===== src/rtl/mem_arbiter.sv =====
// Two-port (IF / LS) arbiter and sequencer for a single-ported memory.
// One transaction in flight, bounded LS-over-IF starvation, per-transaction timeout.
module mem_arbiter #(
    parameter int XLEN          = 64,
    parameter int TIMEOUT       = 16,
    parameter int MAX_LS_STREAK = 4
) (
    input  logic            clk,
    input  logic            rst,
    input  logic            if_req_valid,
    input  logic [XLEN-1:0] if_req_addr,
    output logic            if_req_ready,
    output logic            if_resp_valid,
    input  logic            ls_req_valid,
    input  logic            ls_req_rw,
    input  logic [XLEN-1:0] ls_req_addr,
    input  logic [XLEN-1:0] ls_req_wdata,
    output logic            ls_req_ready,
    output logic            ls_resp_valid,
    output logic [XLEN-1:0] resp_rdata,
    output logic            resp_err,
    output logic            mem_valid,
    output logic            mem_rw,
    output logic [XLEN-1:0] mem_addr,
    output logic [XLEN-1:0] mem_wdata,
    input  logic            mem_ack,
    input  logic [XLEN-1:0] mem_rdata,
    output logic [1:0]      fsm_state
);
    // Handshake: a request is held until its one-cycle ready pulse; mem_valid
    // is held with stable mem_* until mem_ack; each accepted request gets
    // exactly one one-cycle resp_valid on its own port.
    typedef enum logic [1:0] {
        IDLE = 2'd0,
        BUSY = 2'd1,
        RESP = 2'd2
    } state_t;

    localparam int TW = $clog2(TIMEOUT);
    localparam int SW = $clog2(MAX_LS_STREAK + 1);
    localparam logic [TW-1:0] TMO_LAST   = TW'(TIMEOUT - 1);
    localparam logic [SW-1:0] STREAK_MAX = SW'(MAX_LS_STREAK);

    state_t        state;
    logic [TW-1:0] tmo_cnt;
    logic [SW-1:0] streak;
    logic          gnt_ls;
    logic          pick_ls;

    // LS wins ties until it has starved a waiting IF MAX_LS_STREAK times in a row.
    assign pick_ls   = ls_req_valid && !(if_req_valid && (streak == STREAK_MAX));
    assign fsm_state = state;

    always_ff @(posedge clk) begin
        if (rst) begin
            state         <= IDLE;
            tmo_cnt       <= '0;
            streak        <= '0;
            gnt_ls        <= 1'b0;
            if_req_ready  <= 1'b0;
            ls_req_ready  <= 1'b0;
            if_resp_valid <= 1'b0;
            ls_resp_valid <= 1'b0;
            resp_rdata    <= '0;
            resp_err      <= 1'b0;
            mem_valid     <= 1'b0;
            mem_rw        <= 1'b0;
            mem_addr      <= '0;
            mem_wdata     <= '0;
        end else begin
            if_req_ready  <= 1'b0;
            ls_req_ready  <= 1'b0;
            if_resp_valid <= 1'b0;
            ls_resp_valid <= 1'b0;
            case (state)
                IDLE: begin
                    if (if_req_valid || ls_req_valid) begin
                        gnt_ls    <= pick_ls;
                        tmo_cnt   <= '0;
                        mem_valid <= 1'b1;
                        state     <= BUSY;
                        if (pick_ls) begin
                            mem_rw       <= ls_req_rw;
                            mem_addr     <= ls_req_addr;
                            mem_wdata    <= ls_req_wdata;
                            ls_req_ready <= 1'b1;
                            if (!if_req_valid)
                                streak <= '0;
                            else if (streak != STREAK_MAX)
                                streak <= streak + SW'(1);
                        end else begin
                            mem_rw       <= 1'b0;
                            mem_addr     <= if_req_addr;
                            mem_wdata    <= '0;
                            if_req_ready <= 1'b1;
                            streak       <= '0;
                        end
                    end
                end
                BUSY: begin
                    // Ack takes priority over a timeout landing in the same cycle.
                    if (mem_ack) begin
                        resp_rdata    <= mem_rdata;
                        resp_err      <= 1'b0;
                        mem_valid     <= 1'b0;
                        if_resp_valid <= !gnt_ls;
                        ls_resp_valid <= gnt_ls;
                        state         <= RESP;
                    end else if (tmo_cnt == TMO_LAST) begin
                        resp_rdata    <= '0;
                        resp_err      <= 1'b1;
                        mem_valid     <= 1'b0;
                        if_resp_valid <= !gnt_ls;
                        ls_resp_valid <= gnt_ls;
                        state         <= RESP;
                    end else begin
                        tmo_cnt <= tmo_cnt + TW'(1);
                    end
                end
                RESP: begin
                    state <= IDLE;
                end
                default: begin
                    state <= IDLE;
                end
            endcase
        end
    end
endmodule


===== config.mk =====
export PLATFORM = asap7
export DESIGN_NAME = mem_arbiter
export DESIGN_NICKNAME = d
export VERILOG_FILES = /design/src/rtl/mem_arbiter.sv
export SDC_FILE = /design/constraint.sdc
export NUM_CORES = 1
export LEC_CHECK = 0
export ABC_AREA = 1
export BUFFER_PORTS_ARGS = -buffer_cell BUFx2_ASAP7_75t_R
export CAP_MARGIN = 20
export CORE_AREA = 2.5 2.5 19.9 20.1
export CORNER = BC
export CTS_BUF_LIST = BUFx2_ASAP7_75t_R BUFx4_ASAP7_75t_R BUFx8_ASAP7_75t_R
export DETAILED_ROUTE_END_ITERATION = 6
export DIE_AREA = 0 0 22.4 22.6
export PLACE_DENSITY = 0.79
export SLEW_MARGIN = 20
export SYNTH_ARGS = -nofsm -noshare
export SYNTH_HDL_FRONTEND = slang
export SYNTH_SLANG_ARGS = --single-unit

===== constraint.sdc =====
# times in ps, capacitances in fF
create_clock -name clk -period 185 [get_ports clk]
set_input_delay 9.25 -clock clk [delete_from_list [all_inputs] [get_ports clk]]
set_output_delay 9.25 -clock clk [all_outputs]
set_load 2 [all_outputs]

==> out/summary.txt, run 1 <==
Count of distinct cell types in the synthesized netlist: 22
Vias in the first global route: 12700
Sequential share of the synthesized area: 0.448
Seq pwr share: 0.427
Share of cells above drive strength 1: 0.589
Run status: finished with violations
NetSw: 1.33 mW
Fin crit period: 188 ps
Ant. Diodes: 0
Largest net degree at the start of global routing: 67
DIE HEIGHT: 22.6 um
Pwr Total: 4.61 mW
Worst hold slack: -25.8 ps
Mapped cell area: 136 um2
Port Buffers: 462
Vias/cell: 6.40
# nets final: 2617
Yosys reg bits: 209
Synth warnings: 1
Worst Slack Setup Final: -2.82 ps
Die width: 22.4 um
M2 WL: 1740 um
Routed WL: 6350 um
DRT Pass-1 Iters: 5
Worst-path maximum fanout: 21
Starting Density: 0.455
Violated checks: negative hold slack, negative setup slack
Max Cap Viol: 0
Synth top area share: 0.448
First-pass GRT wire length: 7270 um
Unrepaired setup endpoints after global routing: yes
Post-Place Setup Slack: -0.445 ps
P&R area growth vs syn: 72.8%
Clk pwr share: 0.306
Root Driver: BUFx4
Setup violators final: 3
Max layer used: M7
Power Internal: 3.27 mW
DRC marker count from the first detailed-route iteration: 315
CTS tree: done
Mean Syn Cell Area: 0.121 um2
Fin crit share: 1.02
Non-Filler Instances: 2499
DRC violations left: 0
Setup CP Type: flop to flop
GR Overflow Total: 0
Crit path DAT: 254 ps
Worst-skew pair later-pin latency: 71 ps
Num ports: 463
Worst vdd ir: 7.75 mV
Via Count: 16000
Final instance area: 235 um2
Clk buf depth: 3
Crit path capture type: flop
Placed Cells: 1690
Layout Skew: 4.75 ps
Cell row count: 64
M3 WL post-DR: 3020 um
Cells after Synth: 1123
Synth area leaders: DFFHQNx1 (45%), NOR2x1 (9.0%), INVx1 (8.9%)
Lkg Pwr: 144 nW
Tightest Pin Transition: 95.4 ps
CTS Buf Count: 25
DR WL M4: 1090 um
Syn Nets: 1385
Normalized max-slew margin: 0.702
Post-DRT Antenna Nets: 0
Die ar.: 506 um2
Sink Count: 209
Core box area: 300 um2
Total track usage: 0.113
Final Slew Violations: 0
# H-tree levels: 1
Cell taking the most area after synthesis: DFFHQNx1
Crit start category: flop
Clock transition at path regs: 14 ps
Ratio of total power to cell area: 19600 nW/um2
FMAX: 5320 MHz
Final Hold Viols: 81
Dpl hpwl: 3370 um
Worst path required time: 251 ps
Portion of total power attributed to combinational logic: 0.267
DP Area: 173 um2
DR WL/cell: 2.54 um
Routability cong.: 0.581
Worst hold path class: primary input to flop
Switch share: 0.290
[registers in the layout (all words and copies together) (netlist names)]
signal,count
mem_addr,64
mem_wdata,64
resp_rdata,64
tmo_cnt,4
streak,3
fsm_state,2
gnt_ls,1
if_req_ready,1
if_resp_valid,1
ls_req_ready,1
ls_resp_valid,1
mem_rw,1
mem_valid,1
resp_err,1
[layout make-up]
cell class | instances | area (um2)
Clock buffer | 39 | 5.69
Clock inverter | 4 | 0.262
Fill cell | 888 | 64.2
Inverter | 281 | 12.4
Multi-Input combinational cell | 569 | 57.6
Sequential cell | 209 | 61.0
Tap cell | 128 | 3.73
Timing Repair Buffer | 1269 | 94.6
[power by group through the flow]
stage | combinational [mW] | clock, mW | sequential, mW
2_1_floorplan | 0.497 | 0 | 2.00
3_3_place_gp | 0.815 | 0 | 2.00
3_5_place_dp | 0.820 | 0 | 2.01
4_1_cts | 0.983 | 1.39 | 1.96
5_1_grt | 1.26 | 1.46 | 1.97
6_report | 1.23 | 1.41 | 1.97
[worst paths after layout]
kind | to | slack [ps] | cells after the start | startpoint
worst min register to register | mem_wdata[20] | 37 | 1 | mem_wdata[20]
worst min-delay path | mem_addr[48] | -26 | 5 | ls_req_addr[48]
worst max register to register | mem_wdata[0] | -3 | 8 | fsm_state[0]
worst max-delay path | mem_wdata[0] | -3 | 8 | fsm_state[0]
[what timing repair did]
| action | 4_1_cts | 5_1_grt |
|---|---|---|
| setup buffers | 0 | 1 |
| setup endpoints to repair | 0 | 105 |
| endpoints found under the hold margin | 206 | 200 |
| hold buffers | 348 | 417 |
| gates resized for setup | 0 | 9 |
[synthesized netlist by cell type]
library cell / number
BUFx2: 37
NOR2x1: 140
AOI211x1: 2
NAND2x2: 2
NOR2x2: 1
AOI21x1: 73
INVx4: 1
BUFx3: 20
DFFHQNx1: 209
AND2x2: 4
OAI22x1: 66
INVx2: 3
BUFx4f: 2
NAND2x1: 136
AND3x1: 67
XOR2x2: 1
INVx1: 277
AO21x1: 4
NAND3x1: 2
OA21x2: 66
BUFx6f: 5
OAI21x1: 5
[through the flow]
stage / hold WS, ps / util / setup TNS, ps
2_1_floorplan: 9.40 / - / -46.6
3_3_place_gp: 21.8 / 0.578 / -0.783
3_5_place_dp: 22.1 / 0.578 / -0.507
4_1_cts: -53.5 / 0.683 / 0
5_1_grt: -29.4 / 0.786 / -34.2
6_report: -25.8 / 0.786 / -2.95
[cells in the final DEF (no fill, tap or decap)]
master / instances
AOI21x1: 73
INVx4: 1
BUFx10: 2
NOR2x2: 3
AND3x1: 67
INVx3: 3
BUFx4: 3
OAI21x1: 5
DFFHQNx1: 207
OAI22x1: 66
NAND2x1: 135
BUFx4f: 2
XOR2x2: 1
NAND3x1: 2
BUFx3: 19
AOI211x1: 2
OA21x2: 66
BUFx2: 1236
INVx2: 5
DFFHQNx2: 2
NAND2x2: 3
NOR2x1: 138
AO21x1: 4
BUFx6f: 18
BUFx12f: 1
AND2x2: 4
INVx1: 276
BUFx8: 27
[routing by layer]
layer | vias to the layer above | global-route usage
M1 | 5855 | -
M2 | 8024 | 0.200
M3 | 1698 | 0.220
M4 | 397 | 0.0846
M5 | 10 | 0.0545
M6 | 6 | 0.000120
M7 | - | 0.00112
[kinds of logic (layout without fill, tap and decap cells)]
family / Yosys count / in the layout / synth area share
AO/OA/AOI/OAI: 216 / 216 / 0.192
XOR/XNOR: 1 / 1 / 0.00118
buffers and inverters: 345 / 1593 / 0.131
flip-flops: 209 / 209 / 0.448
AND/OR/NAND/NOR: 352 / 352 / 0.229
[worst max-delay path, cell delays in order, from the launching register on]
cell	delay (ps)
DFFHQNx1	46
NAND2x2	18
NOR2x2	12
NAND2x2	14
INVx2	10
NAND2x2	11
BUFx3	21
BUFx10	24
OAI22x1	17
(Power assumes the default switching activity.)
==> inputs of run 2 (changes only) <==
--- a/config.mk
+++ b/config.mk
@@ -7,12 +7,12 @@
 export LEC_CHECK = 0
 export ABC_AREA = 1
 export BUFFER_PORTS_ARGS = -buffer_cell BUFx2_ASAP7_75t_R
-export CAP_MARGIN = 20
-export CORE_AREA = 2.5 2.5 19.9 20.1
+export CAP_MARGIN = 25
+export CORE_AREA = 2.5 2.5 18.4 21.7
 export CORNER = BC
 export CTS_BUF_LIST = BUFx2_ASAP7_75t_R BUFx4_ASAP7_75t_R BUFx8_ASAP7_75t_R
 export DETAILED_ROUTE_END_ITERATION = 6
-export DIE_AREA = 0 0 22.4 22.6
+export DIE_AREA = 0 0 20.9 24.2
 export PLACE_DENSITY = 0.79
 export SLEW_MARGIN = 20
 export SYNTH_ARGS = -nofsm -noshare
==> out/summary.txt, run 2 (synthesis results as in run 1) <==
Worst stage delay on the critical path: 46 ps (about the same)
# nets final: 2623 (was 2617)
CTS tree: done (unchanged)
Layout Skew: 6.24 ps (was 4.75 ps)
Ratio of total power to cell area: 19400 nW/um2 (was 19600 nW/um2)
GR Overflow Total: 0 (unchanged)
Unrepaired setup endpoints after global routing: yes (unchanged)
Lkg Pwr: 144 nW (about the same)
Fin crit period: 187 ps (was 188 ps)
Largest net degree at the start of global routing: 67 (unchanged)
Crit start category: flop (unchanged)
Violated checks: negative hold slack, negative setup slack (unchanged)
Normalized max-slew margin: 0.694 (was 0.702)
FMAX: 5360 MHz (was 5320 MHz)
Clk buf depth: 3 (unchanged)
Worst vdd ir: 10.2 mV (was 7.75 mV)
Slowest stage cell, crit path: DFFHQNx1 (unchanged)
DR WL/cell: 2.46 um (was 2.54 um)
Worst-path maximum fanout: 33 (was 21)
Setup CP Type: flop to flop (unchanged)
Fin Setup TNS: -4.25 ps (was -2.95 ps)
Num ports: 463 (unchanged)
Post-DRT Antenna Nets: 0 (unchanged)
CTS Buf Count: 24 (was 25)
Max Cap Viol: 0 (unchanged)
DIE HEIGHT: 24.2 um (was 22.6 um)
Share of cells above drive strength 1: 0.590 (was 0.589)
Run status: finished with violations (unchanged)
Worst hold slack: -26.1 ps (was -25.8 ps)
Crit path DAT: 246 ps (was 254 ps)
DP Area: 174 um2 (was 173 um2)
Crit path capture type: flop (unchanged)
Clock transition at path regs: 13 ps (was 14 ps)
Final instance area: 236 um2 (was 235 um2)
Routability cong.: 0.574 (was 0.581)
Setup Fix Bufs, Post-CTS: 0 (unchanged)
Tightest Pin Transition: 97.9 ps (was 95.4 ps)
Cell row count: 70 (was 64)
DRT Pass-1 Iters: 4 (was 5)
First-pass GRT wire length: 7110 um (was 7270 um)
Routed WL: 6190 um (was 6350 um)
P&R area growth vs syn: 73.3% (was 72.8%)
Vias in the first global route: 12800 (was 12700)
Starting Density: 0.455 (about the same)
Port Buffers: 462 (unchanged)
Final Hold Viols: 108 (was 81)
Core box area: 299 um2 (was 300 um2)
Ant. Diodes: 0 (unchanged)
Worst Slack Setup Final: -1.62 ps (was -2.82 ps)
Fin crit share: 1.01 (was 1.02)
R2R Setup Slk: -2 ps (was -3 ps)
DRC violations left: 0 (unchanged)
Root Driver: BUFx4 (unchanged)
Die width: 20.9 um (was 22.4 um)
DRC marker count from the first detailed-route iteration: 280 (was 315)
# H-tree levels: 1 (unchanged)
Via Count: 15700 (was 16000)
Total track usage: 0.110 (was 0.113)
Most common cell after layout, fill and taps aside: BUFx2 (unchanged)
Commonest cells after routing, fill and taps aside: BUFx2 (1240), INVx1 (276), DFFHQNx1 (207) (was BUFx2 (1236), INVx1 (276), DFFHQNx1 (207))
Final Slew Violations: 0 (unchanged)
Vias/cell: 6.24 (was 6.40)
Critical Path, Cell by Cell: NAND2x2 > OAI21x1 > BUFx6f > NOR2x1 > AOI21x1 > NAND2x1 (was NAND2x2 > NOR2x2 > NAND2x2 > INVx2 > NAND2x2 > BUFx3 > BUFx10 > OAI22x1)
Worst-skew pair later-pin latency: 72 ps (was 71 ps)
Worst hold path class: primary input to flop (unchanged)
Die ar.: 506 um2 (about the same)
Top Registers: mem_addr: 64 flops, mem_wdata: 64 flops, resp_rdata: 64 flops (unchanged)
Setup violators final: 3 (unchanged)
Worst path required time: 245 ps (was 251 ps)
Sink Count: 209 (unchanged)
Dpl hpwl: 3320 um (was 3370 um)
## run 2: cell types whose count changed in the layout (fill, tap and decap cells not counted)
| cell | before | now |
|---|---|---|
| INVx3 | 3 | 1 |
| NOR2x1 | 138 | 137 |
| INVx2 | 5 | 8 |
| BUFx10 | 2 | 0 |
| NOR2x2 | 3 | 4 |
| BUFx3 | 19 | 21 |
| BUFx4f | 2 | 3 |
| BUFx2 | 1236 | 1240 |
## run 2: power by group
group	switching (mW)	internal [mW]
Sequential	0.0932	1.87
Clock	0.627	0.753
Combinational	0.592	0.636
## run 2: metrics by stage
step,cells,hold WS (ps),util,setup slack [ps],power (mW)
2_1_floorplan,1123,9.40,-,-1.16,2.50
3_3_place_gp,1704,21.7,0.580,1.76,2.82
3_5_place_dp,1704,22.0,0.580,-3.33,2.82
4_1_cts,2096,-53.0,0.685,0.661,4.31
5_1_grt,2517,-29.4,0.789,-4.41,4.66
6_report,2517,-26.1,0.789,-1.62,4.57
## run 2: final cells by class
type | count | area (um2)
fillers | 1007 | 63.1
repair buffers | 1276 | 95.0
well taps | 140 | 4.08
clock inverters | 5 | 0.306
clock buffers | 37 | 5.54
flip-flops and latches | 209 | 61.0
inverters | 281 | 12.4
multi-input cells | 569 | 57.7
## run 2: worst max-delay path: cells and delay by family, from the launching register on
kind            cells  cell delay, ps
compound gates      2              28
simple gates        3              51
flops               1              46
buf+inv             1              24
## run 2: metal layers
layer,GRT usage,vias to the layer above,wire [um]
M3,0.211,1613,2900
M2,0.199,7898,1720
M6,0,0,4
M7,0,-,0
M1,-,5867,-
M5,0.0544,2,502
M4,0.0811,330,1060
## run 2: path summary, 6_finish.rpt
kind | cells past startpoint | from | to
setup / recovery | 6 | fsm_state[0] | mem_addr[11]
hold / removal | 5 | ls_req_addr[36] | mem_addr[36]
setup reg to reg | 6 | fsm_state[0] | mem_addr[11]
hold reg to reg | 1 | mem_wdata[10] | mem_wdata[10]
## run 2: timing repair
action | in CTS | in global routing
gates resized for setup | 0 | 8
setup endpoints to repair | 0 | 55
hold buffers | 350 | 421
endpoints found under the hold margin | 207 | 200
==> inputs of run 3 (changes only) <==
--- a/config.mk
+++ b/config.mk
@@ -14,6 +14,7 @@
 export DETAILED_ROUTE_END_ITERATION = 6
 export DIE_AREA = 0 0 20.9 24.2
 export PLACE_DENSITY = 0.79
+export SKIP_CTS_REPAIR_TIMING = 1
 export SLEW_MARGIN = 20
 export SYNTH_ARGS = -nofsm -noshare
 export SYNTH_HDL_FRONTEND = slang
==> out/summary.txt, run 3 (synthesis results as in run 1) <==
Run status: finished with violations (unchanged)
Violated checks: negative hold slack (was negative hold slack, negative setup slack)
Placed Cells: 1704 (unchanged)
Crit start category: flop (unchanged)
Multi-input logic area: 57.6 um2 (was 57.7 um2)
DR WL M4: 863 um (was 1060 um)
Tightest Pin Transition: 99.0 ps (was 97.9 ps)
Worst vdd ir: 9.81 mV (was 10.2 mV)
Top Registers: mem_addr: 64 flops, mem_wdata: 64 flops, resp_rdata: 64 flops (unchanged)
DRC violations left: 0 (unchanged)
Depth of the most critical reg-to-reg path: 9 (was 6)
Worst Hold Launch: ls_req_addr[53] (was ls_req_addr[36])
GR Overflow Total: 0 (unchanged)
Commonest cells after routing, fill and taps aside: BUFx2 (820), INVx1 (277), DFFHQNx1 (207) (was BUFx2 (1240), INVx1 (276), DFFHQNx1 (207))
Most common cell after layout, fill and taps aside: BUFx2 (unchanged)
Ratio of total power to cell area: 21100 nW/um2 (was 19400 nW/um2)
Largest net degree at the start of global routing: 67 (unchanged)
DIE HEIGHT: 24.2 um (unchanged)
Worst Hold End: mem_addr[53] (was mem_addr[36])
# H-tree levels: 1 (unchanged)
Crit path DAT: 248 ps (was 246 ps)
First-pass GRT wire length: 5880 um (was 7110 um)
R2r startpoint: fsm_state[0] (unchanged)
Max layer used: M5 (was M6)
Dpl hpwl: 3320 um (unchanged)
Routed WL: 4770 um (was 6190 um)
Fin crit period: 181 ps (was 187 ps)
M3 WL post-DR: 2100 um (was 2900 um)
Die ar.: 506 um2 (unchanged)
Worst Slack Setup Final: 3.73 ps (was -1.62 ps)
Setup violators final: 0 (was 3)
Worst hold path class: primary input to flop (unchanged)
Final Slew Violations: 0 (unchanged)
CTS Buf Count: 24 (unchanged)
Port Buffers: 462 (unchanged)
Share of cells above drive strength 1: 0.501 (was 0.590)
Post-DRT Antenna Nets: 0 (unchanged)
Worst hold slack: -48.7 ps (was -26.1 ps)
Crit path capture type: flop (unchanged)
Vias in the first global route: 10400 (was 12800)
Vias/cell: 6.10 (was 6.24)
Post-Place Setup Slack: -3.33 ps (unchanged)
Final instance area: 205 um2 (was 236 um2)
Layout Skew: 5.27 ps (was 6.24 ps)
Worst path required time: 252 ps (was 245 ps)
Routability cong.: 0.574 (unchanged)
Final design utilization: 0.686 (was 0.789)
Clock transition at path regs: 12 ps (was 13 ps)
M2 WL: 1440 um (was 1720 um)
Ant. Diodes: 0 (unchanged)
Cell row count: 70 (unchanged)
DR WL/cell: 2.27 um (was 2.46 um)
Num ports: 463 (unchanged)
Seq. cell area: 61.0 um2 (unchanged)
Sink Count: 209 (unchanged)
R2R Path End: mem_addr[52] (was mem_addr[11])
Setup CP Type: flop to flop (unchanged)
FMAX: 5520 MHz (was 5360 MHz)
Core box area: 299 um2 (unchanged)
Fin crit share: 0.980 (was 1.01)
DRT Pass-1 Iters: 4 (unchanged)
Hold path depth: 3 (was 5)
DRC marker count from the first detailed-route iteration: 218 (was 280)
Via Count: 12800 (was 15700)
Total track usage: 0.0916 (was 0.110)
Final Hold Viols: 198 (was 108)
R2R Setup Slk: 4 ps (was -2 ps)
Lkg Pwr: 125 nW (was 144 nW)
Non-Filler Instances: 2097 (was 2517)
Clk buf depth: 3 (unchanged)
DP Area: 174 um2 (unchanged)
Worst Setup SP: fsm_state[0] (unchanged)
Normalized max-slew margin: 0.691 (was 0.694)
Worst-skew pair later-pin latency: 71 ps (was 72 ps)
Root Driver: BUFx4 (unchanged)
Worst-path maximum fanout: 15 (was 33)
CTS tree: done (unchanged)
P&R area growth vs syn: 50.7% (was 73.3%)
# nets final: 2203 (was 2623)
Die width: 20.9 um (unchanged)
Starting Density: 0.455 (unchanged)
Max Cap Viol: 0 (unchanged)
# fillers: 1277 (was 1007)
==> run 3: changes by cell type in the layout (fill, tap and decap cells not counted), sizes merged <==
cell / before / now
BUF: 1313 / 893
==> run 3: cell type report <==
type	count	area share
inverter	281	0.0604
clock inverter	5	0.00149
tap	140	0.0199
clock buffer	37	0.0270
sequential	209	0.297
multi-input combinational	569	0.281
timing repair buffer	856	0.313
==> run 3: power by group <==
part / leakage, nW / internal, mW / switching, mW / total (mW)
Clock: 4.82 / 0.752 / 0.618 / 1.37
Sequential: 34.2 / 1.87 / 0.0852 / 1.96
Combinational: 85.5 / 0.490 / 0.505 / 0.995
==> run 3: worst max path at each step <==
stage | to | cells past startpoint
floorplan | mem_addr[10] | 10
detailed placement | mem_addr[31] | 9
finish | mem_addr[52] | 9
CTS | mem_addr[56] | 9
global route | resp_rdata[11] | 6
global placement | mem_addr[25] | 9
==> run 3: routing by layer <==
metal / vias up / global-route usage
M1: 5027 / -
M2: 6520 / 0.162
M3: 979 / 0.152
M4: 258 / 0.0914
M5: 0 / 0.0546
M6: 0 / 0
M7: - / 0
==> run 3: critical path: stages, from the launching register on <==
cell and delay [ps]:
DFFHQNx1 46, NAND2x2 16, NOR2x2 11, NAND2x2 14, INVx2 10, NAND2x2 11, INVx3 13, BUFx4f 27
NAND2x1 15, NAND2x1 7
==> run 3: through the flow <==
stage,power [mW],TNS (ps),hold slack (ps)
6_report,4.32,0,-48.7
5_1_grt,4.43,-1.20,-54.4
3_5_place_dp,2.82,-18.0,22.0
3_3_place_gp,2.82,0,21.7
4_1_cts,4.15,0,-55.6
2_1_floorplan,2.50,-46.6,9.40
